$ cat config.mk
export PLATFORM = asap7
export DESIGN_NAME = ov_sccb_seq_flat
export DESIGN_NICKNAME = d
export VERILOG_FILES = /design/src/rtl/ov_sccb_seq_if.sv /design/src/rtl/ov_sccb_seq.sv /design/src/flat_wrapper.sv
export SDC_FILE = /design/constraint.sdc
export NUM_CORES = 1
export LEC_CHECK = 0
export BUFFER_PORTS_ARGS = -buffer_cell BUFx4_ASAP7_75t_R
export CORE_MARGIN = 2
export CORE_UTILIZATION = 40
export CORNER = BC
export CTS_CLUSTER_DIAMETER = 15
export DETAILED_ROUTE_END_ITERATION = 6
export GPL_TIMING_DRIVEN = 0
export PLACE_DENSITY_LB_ADDON = 0.05
export SLEW_MARGIN = 25
export SYNTH_ARGS = -nofsm -noshare
export SYNTH_HDL_FRONTEND = slang
export SYNTH_SLANG_ARGS = --single-unit
$ cat constraint.sdc
# times in ps, capacitances in fF
create_clock -name clk -period 540 [get_ports clk]
set_input_delay 27 -clock clk [delete_from_list [all_inputs] [get_ports clk]]
set_output_delay 27 -clock clk [all_outputs]
set_load 0.5 [all_outputs]
$ cat src/rtl/ov_sccb_seq_if.sv
// ROM fetch port and SCCB master request/acknowledge bus for ov_sccb_seq.
// sccb_rd (read select) exists only when OV_SCCB_SEQ_VERIFY_EN is defined.
interface ov_sccb_seq_if #(
   parameter int ADDR_W = 6
);
   logic [ADDR_W-1:0] rom_addr;
   logic [15:0]       rom_data;
   logic [7:0]        sccb_subaddr;
   logic [7:0]        sccb_w_data;
   logic              sccb_tr_start;
   logic              sccb_tr_end;
   logic [7:0]        sccb_r_data;
`ifdef OV_SCCB_SEQ_VERIFY_EN
   logic              sccb_rd;

   modport master (
      output rom_addr, sccb_subaddr, sccb_w_data, sccb_tr_start, sccb_rd,
      input  rom_data, sccb_tr_end, sccb_r_data
   );
   modport slave (
      input  rom_addr, sccb_subaddr, sccb_w_data, sccb_tr_start, sccb_rd,
      output rom_data, sccb_tr_end, sccb_r_data
   );
`else
   modport master (
      output rom_addr, sccb_subaddr, sccb_w_data, sccb_tr_start,
      input  rom_data, sccb_tr_end, sccb_r_data
   );
   modport slave (
      input  rom_addr, sccb_subaddr, sccb_w_data, sccb_tr_start,
      output rom_data, sccb_tr_end, sccb_r_data
   );
`endif
endinterface

$ cat src/rtl/ov_sccb_seq.sv
// ov_sccb_seq: walks a registered-ROM table of SCCB writes / delays / end marker; OV_SCCB_SEQ_VERIFY_EN adds readback compare.
// Write entry reaches tr_start 3 cycles after FETCH; every transfer waits on the full 4-phase tr_start/tr_end handshake.
module ov_sccb_seq #(
   parameter int         NUM_CMDS     = 64,
   parameter int         ADDR_W       = 6,
   parameter int         DELAY_CYCLES = 65536,
   parameter logic [7:0] DELAY_TAG    = 8'hF0,
   parameter logic [7:0] END_TAG      = 8'hFF,
   parameter bit         AUTO_START   = 1'b1
) (
   input  logic             clk,
   input  logic             reset,
   input  logic             start,
   ov_sccb_seq_if.master    bus,
   output logic             busy,
   output logic             done,
   output logic             error
);
   localparam int                CNT_W    = (DELAY_CYCLES > 1) ? $clog2(DELAY_CYCLES) : 1;
   localparam logic [CNT_W-1:0]  DLY_LOAD = CNT_W'(DELAY_CYCLES - 1);
   localparam logic [ADDR_W-1:0] LAST_IDX = ADDR_W'(NUM_CMDS - 1);

   typedef enum logic [3:0] {
      S_IDLE,
      S_FETCH,
      S_DECODE,
      S_ISSUE,
      S_WAIT_ACK,
      S_WAIT_REL,
      S_DELAY,
`ifdef OV_SCCB_SEQ_VERIFY_EN
      S_VERIFY_ACK,
      S_VERIFY_REL,
`endif
      S_DONE
   } state_t;

   state_t            state_q, state_d;
   logic [ADDR_W-1:0] idx_q, idx_d;
   logic [CNT_W-1:0]  cnt_q, cnt_d;
   logic [7:0]        sub_q, sub_d;
   logic [7:0]        wdat_q, wdat_d;
   logic              tr_q, tr_d;
   logic              busy_q, busy_d;
   logic              done_q, done_d;
   logic              first_q, first_d;
   logic              adv;
   logic              go;
   logic [7:0]        rom_sub;
`ifdef OV_SCCB_SEQ_VERIFY_EN
   localparam logic [7:0] COM7 = 8'h12;
   logic              rd_q, rd_d;
   logic              err_q, err_d;
`else
   logic              unused_rdata;
   assign unused_rdata = ^bus.sccb_r_data;
`endif

   // first_q is set only by reset, so auto-start fires exactly once per reset release
   assign go      = start || (AUTO_START && first_q);
   assign rom_sub = bus.rom_data[15:8];

   always_comb begin
      state_d = state_q;
      idx_d   = idx_q;
      cnt_d   = cnt_q;
      sub_d   = sub_q;
      wdat_d  = wdat_q;
      tr_d    = tr_q;
      busy_d  = busy_q;
      done_d  = done_q;
      first_d = 1'b0;
      adv     = 1'b0;
`ifdef OV_SCCB_SEQ_VERIFY_EN
      rd_d    = rd_q;
      err_d   = err_q;
`endif
      case (state_q)
         S_IDLE, S_DONE: begin
            if (go) begin
               state_d = S_FETCH;
               idx_d   = '0;
               busy_d  = 1'b1;
               done_d  = 1'b0;
`ifdef OV_SCCB_SEQ_VERIFY_EN
               err_d   = 1'b0;
`endif
            end
         end
         S_FETCH: state_d = S_DECODE;
         S_DECODE: begin
            if (rom_sub == END_TAG) begin
               state_d = S_DONE;
               busy_d  = 1'b0;
               done_d  = 1'b1;
            end else if (rom_sub == DELAY_TAG) begin
               state_d = S_DELAY;
               cnt_d   = DLY_LOAD;
            end else begin
               state_d = S_ISSUE;
               sub_d   = rom_sub;
               wdat_d  = bus.rom_data[7:0];
            end
         end
         S_ISSUE: begin
            tr_d    = 1'b1;
            state_d = S_WAIT_ACK;
         end
         S_WAIT_ACK: begin
            if (bus.sccb_tr_end) begin
               tr_d    = 1'b0;
               state_d = S_WAIT_REL;
            end
         end
         S_WAIT_REL: begin
            if (!bus.sccb_tr_end) begin
`ifdef OV_SCCB_SEQ_VERIFY_EN
               tr_d    = 1'b1;
               rd_d    = 1'b1;
               state_d = S_VERIFY_ACK;
`else
               adv     = 1'b1;
`endif
            end
         end
`ifdef OV_SCCB_SEQ_VERIFY_EN
         S_VERIFY_ACK: begin
            if (bus.sccb_tr_end) begin
               tr_d    = 1'b0;
               state_d = S_VERIFY_REL;
               // COM7 bit 7 is a self-clearing soft reset, so its readback never matches
               if (sub_q != COM7 && bus.sccb_r_data != wdat_q) err_d = 1'b1;
            end
         end
         S_VERIFY_REL: begin
            if (!bus.sccb_tr_end) begin
               rd_d = 1'b0;
               adv  = 1'b1;
            end
         end
`endif
         S_DELAY: begin
            if (cnt_q == '0) adv = 1'b1;
            else             cnt_d = cnt_q - 1'b1;
         end
         default: state_d = S_IDLE;
      endcase

      if (adv) begin
         if (idx_q == LAST_IDX) begin
            state_d = S_DONE;
            busy_d  = 1'b0;
            done_d  = 1'b1;
         end else begin
            idx_d   = idx_q + 1'b1;
            state_d = S_FETCH;
         end
      end
   end

   always_ff @(posedge clk or negedge reset) begin
      if (!reset) begin
         state_q <= S_IDLE;
         idx_q   <= '0;
         cnt_q   <= '0;
         sub_q   <= '0;
         wdat_q  <= '0;
         tr_q    <= 1'b0;
         busy_q  <= 1'b0;
         done_q  <= 1'b0;
         first_q <= 1'b1;
`ifdef OV_SCCB_SEQ_VERIFY_EN
         rd_q    <= 1'b0;
         err_q   <= 1'b0;
`endif
      end else begin
         state_q <= state_d;
         idx_q   <= idx_d;
         cnt_q   <= cnt_d;
         sub_q   <= sub_d;
         wdat_q  <= wdat_d;
         tr_q    <= tr_d;
         busy_q  <= busy_d;
         done_q  <= done_d;
         first_q <= first_d;
`ifdef OV_SCCB_SEQ_VERIFY_EN
         rd_q    <= rd_d;
         err_q   <= err_d;
`endif
      end
   end

   assign bus.rom_addr      = idx_q;
   assign bus.sccb_subaddr  = sub_q;
   assign bus.sccb_w_data   = wdat_q;
   assign bus.sccb_tr_start = tr_q;
   assign busy              = busy_q;
   assign done              = done_q;
`ifdef OV_SCCB_SEQ_VERIFY_EN
   assign bus.sccb_rd       = rd_q;
   assign error             = err_q;
`else
   assign error             = 1'b0;
`endif
endmodule
$ cat src/flat_wrapper.sv
// flat-port wrapper written by rule: the top's interface ports become plain ports
module ov_sccb_seq_flat 
#(
   parameter int         NUM_CMDS     = 64,
   parameter int         ADDR_W       = 6,
   parameter int         DELAY_CYCLES = 65536,
   parameter logic [7:0] DELAY_TAG    = 8'hF0,
   parameter logic [7:0] END_TAG      = 8'hFF,
   parameter bit         AUTO_START   = 1'b1
)
  (clk, reset, start, busy, done, error, bus_rom_addr, bus_sccb_subaddr, bus_sccb_w_data, bus_sccb_tr_start, bus_rom_data, bus_sccb_tr_end, bus_sccb_r_data);
  ov_sccb_seq_if #(.ADDR_W(ADDR_W)) bus_i ();
  input  logic clk;
  input  logic reset;
  input  logic start;
  output logic busy;
  output logic done;
  output logic error;
  output wire logic [$bits(bus_i.rom_addr)-1:0] bus_rom_addr;
  output wire logic [$bits(bus_i.sccb_subaddr)-1:0] bus_sccb_subaddr;
  output wire logic [$bits(bus_i.sccb_w_data)-1:0] bus_sccb_w_data;
  output wire logic [$bits(bus_i.sccb_tr_start)-1:0] bus_sccb_tr_start;
  input wire logic [$bits(bus_i.rom_data)-1:0] bus_rom_data;
  input wire logic [$bits(bus_i.sccb_tr_end)-1:0] bus_sccb_tr_end;
  input wire logic [$bits(bus_i.sccb_r_data)-1:0] bus_sccb_r_data;
  assign bus_rom_addr = bus_i.rom_addr;
  assign bus_sccb_subaddr = bus_i.sccb_subaddr;
  assign bus_sccb_w_data = bus_i.sccb_w_data;
  assign bus_sccb_tr_start = bus_i.sccb_tr_start;
  assign bus_i.rom_data = bus_rom_data;
  assign bus_i.sccb_tr_end = bus_sccb_tr_end;
  assign bus_i.sccb_r_data = bus_sccb_r_data;
  ov_sccb_seq #(.NUM_CMDS(NUM_CMDS), .ADDR_W(ADDR_W), .DELAY_CYCLES(DELAY_CYCLES), .DELAY_TAG(DELAY_TAG), .END_TAG(END_TAG), .AUTO_START(AUTO_START)) u_core (.clk(clk), .reset(reset), .start(start), .bus(bus_i), .busy(busy), .done(done), .error(error));
endmodule
==> flow_summary.ini, run 1 <==
[setup_path]
critPathKind = flop to flop
startpoint_type = flop
end_kind = flop
worstPathArrival_ps = 247
crit_fanout = 10
cp.required_ps = 569

[drt]
drtPass1Iterations = 2
vias_per_cell = 6.31
drt-initial-drc-count = 113
drc_errors = 0
wl_per_cell_um = 1.78
wl_um = 814
via_count = 2883
wl_m2_um = 342
dr_wl_m3_um = 390
drt.antenna.violating_nets = 0
wl_m4_um = 55

[placed_design]
dp_cells = 435
placed_cell_area_um2 = 46.7
portBuffers = 44
hpwl_um = 600
gp_congestion = 0.525

[floorplanning]
design.die.area_um2 = 190
die_h_um = 13.8
placementRows = 35
initial_core_util_pct = 41.6
die_w_um = 13.8
pin_count = 54
core_area_um2 = 91.9

[power]
p_leak_nw = 26.0
ir_worst_vdd_v = 0.00271
p_per_area_nw_per_um2 = 11200

[synthesis]
synth_area_leaders = DFFASRHQNx1 45%, OA21x2 6.4%, NAND2x1 5.7%
syn_area_um2 = 38.2
ys.flop_type = DFFASRHQNx1
synthCells = 276
async_reset_ff_share_pct = 100
ys_types = 36
synth_top_cell_by_area = DFFASRHQNx1
synth_xor_area_share_pct = 0.839
post-synth-top-area-fraction_pct = 44.6
synth_common_cells = 47 x INVx1, 45 x DFFASRHQNx1, 25 x NAND2x1
synth_comb_area_leader = simple AND/OR/NAND/NOR gates
ys_seq_elements = 45
ys_seq_area_share_pct = 44.6
synthAdderAreaFrac_pct = 0
yosysMostFrequentCell = INVx1
yosys.area_share.simple_pct = 25.5
synth_compound_area_share_pct = 20.5
ys.warnings.count = 1
syn_avg_cell_area_um2 = 0.139

[timing]
fin_skew_ps = 5.20
finalSetupTns_ps = 0
hold_viol = 0
worst_pin_slew_ps = 90.2
final-max-slew-violation-count = 0
final.min_clock_period_ps = 218
fin_hold_ws_ps = 2.29
setup_viol = 0
rsz0062_at_grt = false
max_freq_ghz = 4.58
slew_headroom_pct = 71.8
period_share_pct = 40.4

[grt]
grt_pass1_wl_mm = 1.33
grt_max_degree = 46
grt_pass1_vias = 2609
overflow = 0
grt_usage_pct = 5.20

[clocking]
insertion_delay_ps = 43
clockRootBuffer = BUFx2
clock_path_buffers = 2
cts.reportedPaths.clkPinSlew_ps = 34
cts_tree = done
clkSinkCount = 45
numCtsBuffers = 5
ctsHtreeMaxLevel = 2

[finish]
fin_area_um2 = 48.5
fin_cells = 457
nNetsFinal = 414
diodes = 0
utilization_pct = 52.8
drive_above_1_share_pct = 34.9
fillCellCount = 522
flow.area_growth_from_synthesis_pct = 26.7

[run_status]
outcome = finished clean

[hold_path]
hp-class = input pin to asynchronous set/reset pin

[flow_run]
maxCapViolations = 0
[metal layers]
layer	global-route usage (%)	share of wire [%]
M7	0	0
M6	0	0
M5	1.55	3.1
M4	1.62	6.8
M3	9.89	48
M2	12.3	42
[cells in the final DEF (no fill, tap or decap), types with 7 or more instances in the layout]
cell type / instances
INVx1: 47
DFFASRHQNx1: 45
TIEHIx1: 45
BUFx4: 44
NAND2x1: 25
BUFx2: 24
OA21x2: 24
AO21x1: 14
AND3x1: 11
AND2x2: 10
AND4x1: 9
AOI21x1: 9
NOR2x1: 8
OR3x1: 7
OA211x2: 7
[final cells by class]
| cell class | count | area (um^2) | area share (%) |
|---|---|---|---|
| multi-input combinational | 171 | 17.9 | 37.0 |
| sequential | 45 | 17.1 | 35.2 |
| timing repair buffer | 58 | 5.51 | 11.4 |
| inverter | 47 | 2.06 | 4.24 |
| tie | 47 | 2.06 | 4.24 |
| tap | 70 | 2.04 | 4.21 |
| buffer | 11 | 1.12 | 2.32 |
| clock buffer | 6 | 0.539 | 1.11 |
| clock inverter | 2 | 0.160 | 0.331 |
[worst max-delay path: stages (launching register included)]
cell	delay (ps)
DFFASRHQNx1	61
AND4x2	36
AND5x2	36
AO21x1	18
BUFx6f	15
AND4x1	23
AO21x2	13
[kinds of logic after synthesis]
kind of cell              count (synthesis)
AOI/OAI and AO/OA                        71
DFF                                      45
xor gates and xnor gates                  2
and+or+nand+nor                          98
buffers and inverters                    58
other                                     2
[path summary, 6_finish.rpt]
path,startpoint,slack [ps],end,cells past startpoint
worst max-delay path,u_core.cnt_q[8],322,u_core.bus.rom_addr[5],6
worst min-delay path,reset,2,u_core.bus.sccb_w_data[6],2
worst max register to register,u_core.cnt_q[8],322,u_core.bus.rom_addr[5],6
worst min register to register,u_core.cnt_q[15],38,u_core.cnt_q[15],1
max in group asynchronous,reset,486,u_core.first_q,2
min in group clk,bus_rom_data[11],3,u_core.bus.sccb_subaddr[3],2
[registers in the layout, indices dropped and copies added, names as in the netlist]
| signal | flops |
|---|---|
| u_core.bus.rom_addr | 6 |
| u_core.bus.sccb_subaddr | 8 |
| u_core.bus.sccb_tr_start | 1 |
| u_core.bus.sccb_w_data | 8 |
| u_core.busy | 1 |
| u_core.cnt_q | 16 |
| u_core.done | 1 |
| u_core.first_q | 1 |
| u_core.state_q | 3 |
[power breakdown]
group          total [mW]  leakage, nW  internal, mW  switching, mW
clock              0.0674        0.484        0.0234         0.0440
sequential          0.208         5.20         0.169         0.0396
combinational       0.266         20.4         0.148          0.118
[metrics by stage]
step	setup WS [ps]	total power, mW
5_1_grt	316	0.565
3_3_place_gp	329	0.476
3_5_place_dp	327	0.478
4_1_cts	322	0.546
6_report	322	0.542
2_1_floorplan	338	0.402
[repair_timing]
| item | in CTS | in global routing |
|---|---|---|
| resized for setup | 0 | 0 |
| setup buffers | 0 | 0 |
| endpoints found under the hold margin | 47 | 7 |
| hold buffers | 7 | 7 |
(Power assumes the default switching activity.)
==> run 2: changes to the inputs <==
==> constraint.sdc (replaced) <==
# times in ps, capacitances in fF
create_clock -name clk -period 211 [get_ports clk]
set_input_delay 10.55 -clock clk [delete_from_list [all_inputs] [get_ports clk]]
set_output_delay 10.55 -clock clk [all_outputs]
set_load 0.5 [all_outputs]
==> run 2 against run 1 <==
Register-to-register slack worse by 320 ps. Sequential power rose to 2.5 times the previous value. Count of clock-buffer cells in the layout unchanged. Routed wire length up 6.6%. Clock skew is 0.090 ps lower. Final area rose by 4.7%. Sequential share of layout area shrank 1.6 points. Die area is the same. Sequential cell count unchanged. Maximum frequency grew 5.1%. Combinational power rose to 2.7 times the previous value. Worst hold slack gained 4.5 ps.
==> flow_summary.ini, run 2 (same netlist as run 1, synthesis figures left out) <==
[grt]
grt_pass1_vias = 2818
overflow = 0
grt_max_degree = 45
grt_pass1_wl_mm = 1.41
grt_usage_pct = 5.51

[finish]
fin_area_um2 = 50.8
regMostFlops = u_core.cnt_q
multi_input_area_um2 = 18.0
drive_above_1_share_pct = 40.1
fillCellCount = 510
largest_reg_flops = 16
nNetsFinal = 443
diodes = 0
layout_commonest_cell = BUFx2
mostFrequentLayoutCells = 47 x BUFx2, 46 x INVx1, 45 x DFFASRHQNx1, 45 x TIEHIx1, 44 x BUFx4
register_area_um2 = 17.1
flow.area_growth_from_synthesis_pct = 32.7

[run_status]
outcome = finished clean

[clocking]
clkSinkCount = 45
cts.reportedPaths.clkPinSlew_ps = 34
numCtsBuffers = 5
cts_tree = done
insertion_delay_ps = 43
clock_path_buffers = 2
clockRootBuffer = BUFx2
ctsHtreeMaxLevel = 2

[placed_design]
hpwl_um = 600
portBuffers = 44
gp_congestion = 0.525
placed_cell_area_um2 = 46.7
detailedPlace.worstSlack_ps = -1.53

[floorplanning]
die_w_um = 13.8
initial_core_util_pct = 41.6
core_area_um2 = 91.9
placementRows = 35
pin_count = 54
die_h_um = 13.8
design.die.area_um2 = 190

[flow_run]
maxCapViolations = 0

[setup_path]
r2r-end = u_core.cnt_q[1]
cp.required_ps = 241
end_kind = flop
worstPathArrival_ps = 237
startpoint_type = flop
crit_fanout = 10
rr_worst_depth = 7
r2r-start = u_core.cnt_q[0]
r2r_slack_ps = 3
critPathKind = flop to flop

[hold_path]
holdPathEnd = u_core.bus.sccb_subaddr[2]
hp-class = input pin to flop
hold_path_depth = 5
holdCritStartpoint = bus_rom_data[10]

[timing]
slew_headroom_pct = 52.4
hold_viol = 0
final-max-slew-violation-count = 0
setup_ws_ps = 3.46
period_share_pct = 98.4
fin_skew_ps = 5.11
fin_hold_ws_ps = 6.78
setup_viol = 0
rsz0062_at_grt = false
worst_pin_slew_ps = 152
max_freq_ghz = 4.82
final.min_clock_period_ps = 208

[drt]
drtPass1Iterations = 2
highest_layer = M5
drc_errors = 0
wl_per_cell_um = 1.79
drt-initial-drc-count = 108
vias_per_cell = 6.32
drt.antenna.violating_nets = 0
dr_wl_m3_um = 430
wl_m2_um = 359
wl_m4_um = 54
wl_um = 868
via_count = 3071

[power]
p_leak_nw = 27.7
p_per_area_nw_per_um2 = 28100
ir_worst_vdd_v = 0.00654
-- run 2: repair_timing --
item,4_1_cts,5_1_grt
setup endpoints to repair,14,17
hold endpoints to repair,62,0
gates resized for setup,1,3
hold buffers,38,0
pin swaps,0,2
setup buffers,2,3
-- run 2: cell type report --
class	instances	area share [%]
buffer	11	2.24
clock buffer	6	1.06
clock inverter	2	0.316
inverter	47	4.08
multi-input combinational	171	35.4
sequential	45	33.6
tap	70	4.02
tie	47	4.05
timing repair buffer	87	15.2
-- run 2: how the worst max path moves through the flow --
| stage | depth (start not counted) | slack, ps | from | endpoint |
|---|---|---|---|---|
| floorplan | 6 | 9 | u_core.cnt_q[8] | u_core.bus.rom_addr[5] |
| finish | 7 | 3 | u_core.cnt_q[0] | u_core.cnt_q[1] |
| detailed placement | 6 | -2 | u_core.cnt_q[8] | u_core.bus.rom_addr[5] |
| CTS | 5 | 0.2 | u_core.state_q[2] | u_core.cnt_q[14] |
| global route | 6 | 1 | u_core.cnt_q[13] | u_core.bus.rom_addr[5] |
| global placement | 6 | 0.3 | u_core.cnt_q[8] | u_core.bus.rom_addr[5] |
-- run 2: through the flow --
step                      TNS (ps)  total power [mW]  util (%)  instances
after floorplan                  0              1.03         -        321
after global placement           0              1.22      50.9        435
after detailed placement     -1.53              1.22      50.9        435
after CTS                        0              1.42      54.9        483
after global routing             0              1.48      55.3        486
final                            0              1.43      55.3        486
-- run 2: per-layer routing --
layer,vias to the layer above,global-route usage (%)
M7,-,0
M1,1184,-
M3,138,11.1
M2,1725,12.5
M4,24,1.62
M5,0,1.49
M6,0,0
-- run 2: critical path: stages, from the launching register on --
cell and delay, ps:
DFFASRHQNx1 63, AND4x2 24, AND2x2 17, BUFx6f 16, NAND2x2 11, BUFx3 23, AND3x1 22, OA21x2 16
-- run 2: power by group --
part           switching [mW]  total [mW]  internal, mW
Clock                   0.114       0.174        0.0599
Combinational           0.325       0.730         0.405
Sequential             0.0910       0.523         0.432
Total                   0.530        1.43         0.897
==> run 3: changes to the inputs <==
--- a/config.mk
+++ b/config.mk
@@ -6,7 +6,6 @@
 export NUM_CORES = 1
 export LEC_CHECK = 0
 export BUFFER_PORTS_ARGS = -buffer_cell BUFx4_ASAP7_75t_R
-export CORE_MARGIN = 2
 export CORE_UTILIZATION = 40
 export CORNER = BC
 export CTS_CLUSTER_DIAMETER = 15
==> run 3 against run 2 <==
Sequential share of layout area shrank 0.058 points. Setup slack gained 0.76 ps. First-iteration DRC count shrank 54%. Count of clock-buffer cells in the layout is the same. Maximum frequency grew 0.37%. Critical path depth shrank 2. Routed wire length shrank 7.4%. Sequential cell count is the same. Cell count is the same. Die area shrank 27%. Clock power grew 9%. Global-route usage grew 1.8 points.
==> flow_summary.ini, run 3 (same netlist as run 1, synthesis figures left out) <==
[hold_path]
holdPathEnd = u_core.bus.sccb_subaddr[1]
holdCritStartpoint = bus_rom_data[9]
hold_path_depth = 5
hp-class = input pin to flop

[floorplanning]
die_h_um = 11.8
pin_count = 54
design.die.area_um2 = 139
placementRows = 35
die_w_um = 11.8
initial_core_util_pct = 41.6
core_area_um2 = 91.9

[drt]
drt-initial-drc-count = 50
wl_per_cell_um = 1.65
vias_per_cell = 6.19
wl_m2_um = 319
wl_um = 804
via_count = 3009
drt.antenna.violating_nets = 0
drtPass1Iterations = 5
dr_wl_m3_um = 406
drc_errors = 0
wl_m4_um = 49

[setup_path]
crit_fanout = 10
r2r-start = u_core.state_q[2]
startpoint_type = flop
rr_worst_depth = 5
r2r-end = u_core.cnt_q[5]
r2r_slack_ps = 4
end_kind = flop
cp.required_ps = 241
critPathKind = flop to flop
worstPathArrival_ps = 237

[timing]
fin_skew_ps = 5.71
setup_viol = 0
fin_hold_ws_ps = 6.91
period_share_pct = 98.0
final.min_clock_period_ps = 207
final-max-slew-violation-count = 0
max_freq_ghz = 4.84
rsz0062_at_grt = true
finalSetupTns_ps = 0
slew_headroom_pct = 54.7
hold_viol = 0
worst_pin_slew_ps = 145

[finish]
drive_above_1_share_pct = 40.4
fillCellCount = 534
utilization_pct = 55.3
nNetsFinal = 443
largest_reg_flops = 16
regMostFlops = u_core.cnt_q
mostFrequentLayoutCells = 48 x BUFx2, 46 x INVx1, 45 x DFFASRHQNx1, 45 x TIEHIx1, 44 x BUFx4
fin_cells = 486
diodes = 0
flow.area_growth_from_synthesis_pct = 32.9
layout_commonest_cell = BUFx2

[placed_design]
hpwl_um = 554
dp_cells = 435
portBuffers = 44
gp_congestion = 0.535

[grt]
overflow = 0
grt_pass1_wl_mm = 1.32
grt_pass1_vias = 2944
grt_usage_pct = 7.28
grt_max_degree = 45

[power]
p_per_area_nw_per_um2 = 28200
p_leak_nw = 27.8
ir_worst_vdd_v = 0.00731
p_total_mw = 1.43

[clocking]
clockRootBuffer = BUFx2
ctsHtreeMaxLevel = 2
clock_path_buffers = 2
numCtsBuffers = 5
cts_tree = done
clkSinkCount = 45
cts.reportedPaths.clkPinSlew_ps = 35
insertion_delay_ps = 43

[run_status]
outcome = finished clean

[flow_run]
maxCapViolations = 0
## run 3: how the worst max path moves through the flow
stage / from / end
floorplan: u_core.cnt_q[8] / u_core.bus.rom_addr[5]
global placement: u_core.cnt_q[8] / u_core.bus.rom_addr[5]
finish: u_core.state_q[2] / u_core.cnt_q[5]
detailed placement: u_core.cnt_q[8] / u_core.bus.rom_addr[5]
global route: u_core.state_q[2] / u_core.cnt_q[9]
CTS: u_core.state_q[2] / u_core.bus.sccb_w_data[5]
## run 3: per-layer routing
| metal | GRT usage (%) | up-vias | share of wire, % |
|---|---|---|---|
| M1 | - | 1184 | - |
| M2 | 15.7 | 1680 | 40 |
| M3 | 15.5 | 114 | 50 |
| M4 | 1.81 | 31 | 6.1 |
| M5 | 2.33 | 0 | 3.6 |
| M6 | 0 | 0 | 0 |
| M7 | 0 | - | 0 |
## run 3: worst max-delay path: stages (launching register included)
cell and delay [ps]:
DFFASRHQNx1 57, BUFx2 32, AND4x2 38, AND2x2 27
OR5x1 21, OA21x2 16
## run 3: layout make-up
class | instances | area, um^2 | share of cell area (%)
multi-input combinational | 171 | 18.0 | 35.4
sequential | 45 | 17.1 | 33.6
timing repair buffer | 87 | 7.70 | 15.1
inverter | 47 | 2.07 | 4.07
tie | 47 | 2.06 | 4.04
tap | 70 | 2.04 | 4.01
buffer | 11 | 1.12 | 2.21
clock buffer | 6 | 0.598 | 1.18
clock inverter | 2 | 0.190 | 0.373
## run 3: repair_timing
item,4_1_cts,5_1_grt
setup endpoints to repair,14,24
resized for setup,2,2
setup buffers,2,3
hold buffers,38,0
endpoints found under the hold margin,62,0
## run 3: report_power, final
part / internal [mW] / leakage, nW / switching (mW) / total, mW
Combinational: 0.402 / 22.0 / 0.317 / 0.718
Sequential: 0.432 / 5.20 / 0.0928 / 0.525
Clock: 0.0725 / 0.593 / 0.116 / 0.189
Total: 0.906 / 27.8 / 0.526 / 1.43
## run 3: stage by stage
stage	setup slack [ps]	cell area (um^2)
6_report	4.22	50.8
5_1_grt	-0.331	50.8
4_1_cts	1.07	50.5
3_5_place_dp	-0.819	46.7
3_3_place_gp	0.637	46.7
2_1_floorplan	9.31	40.2
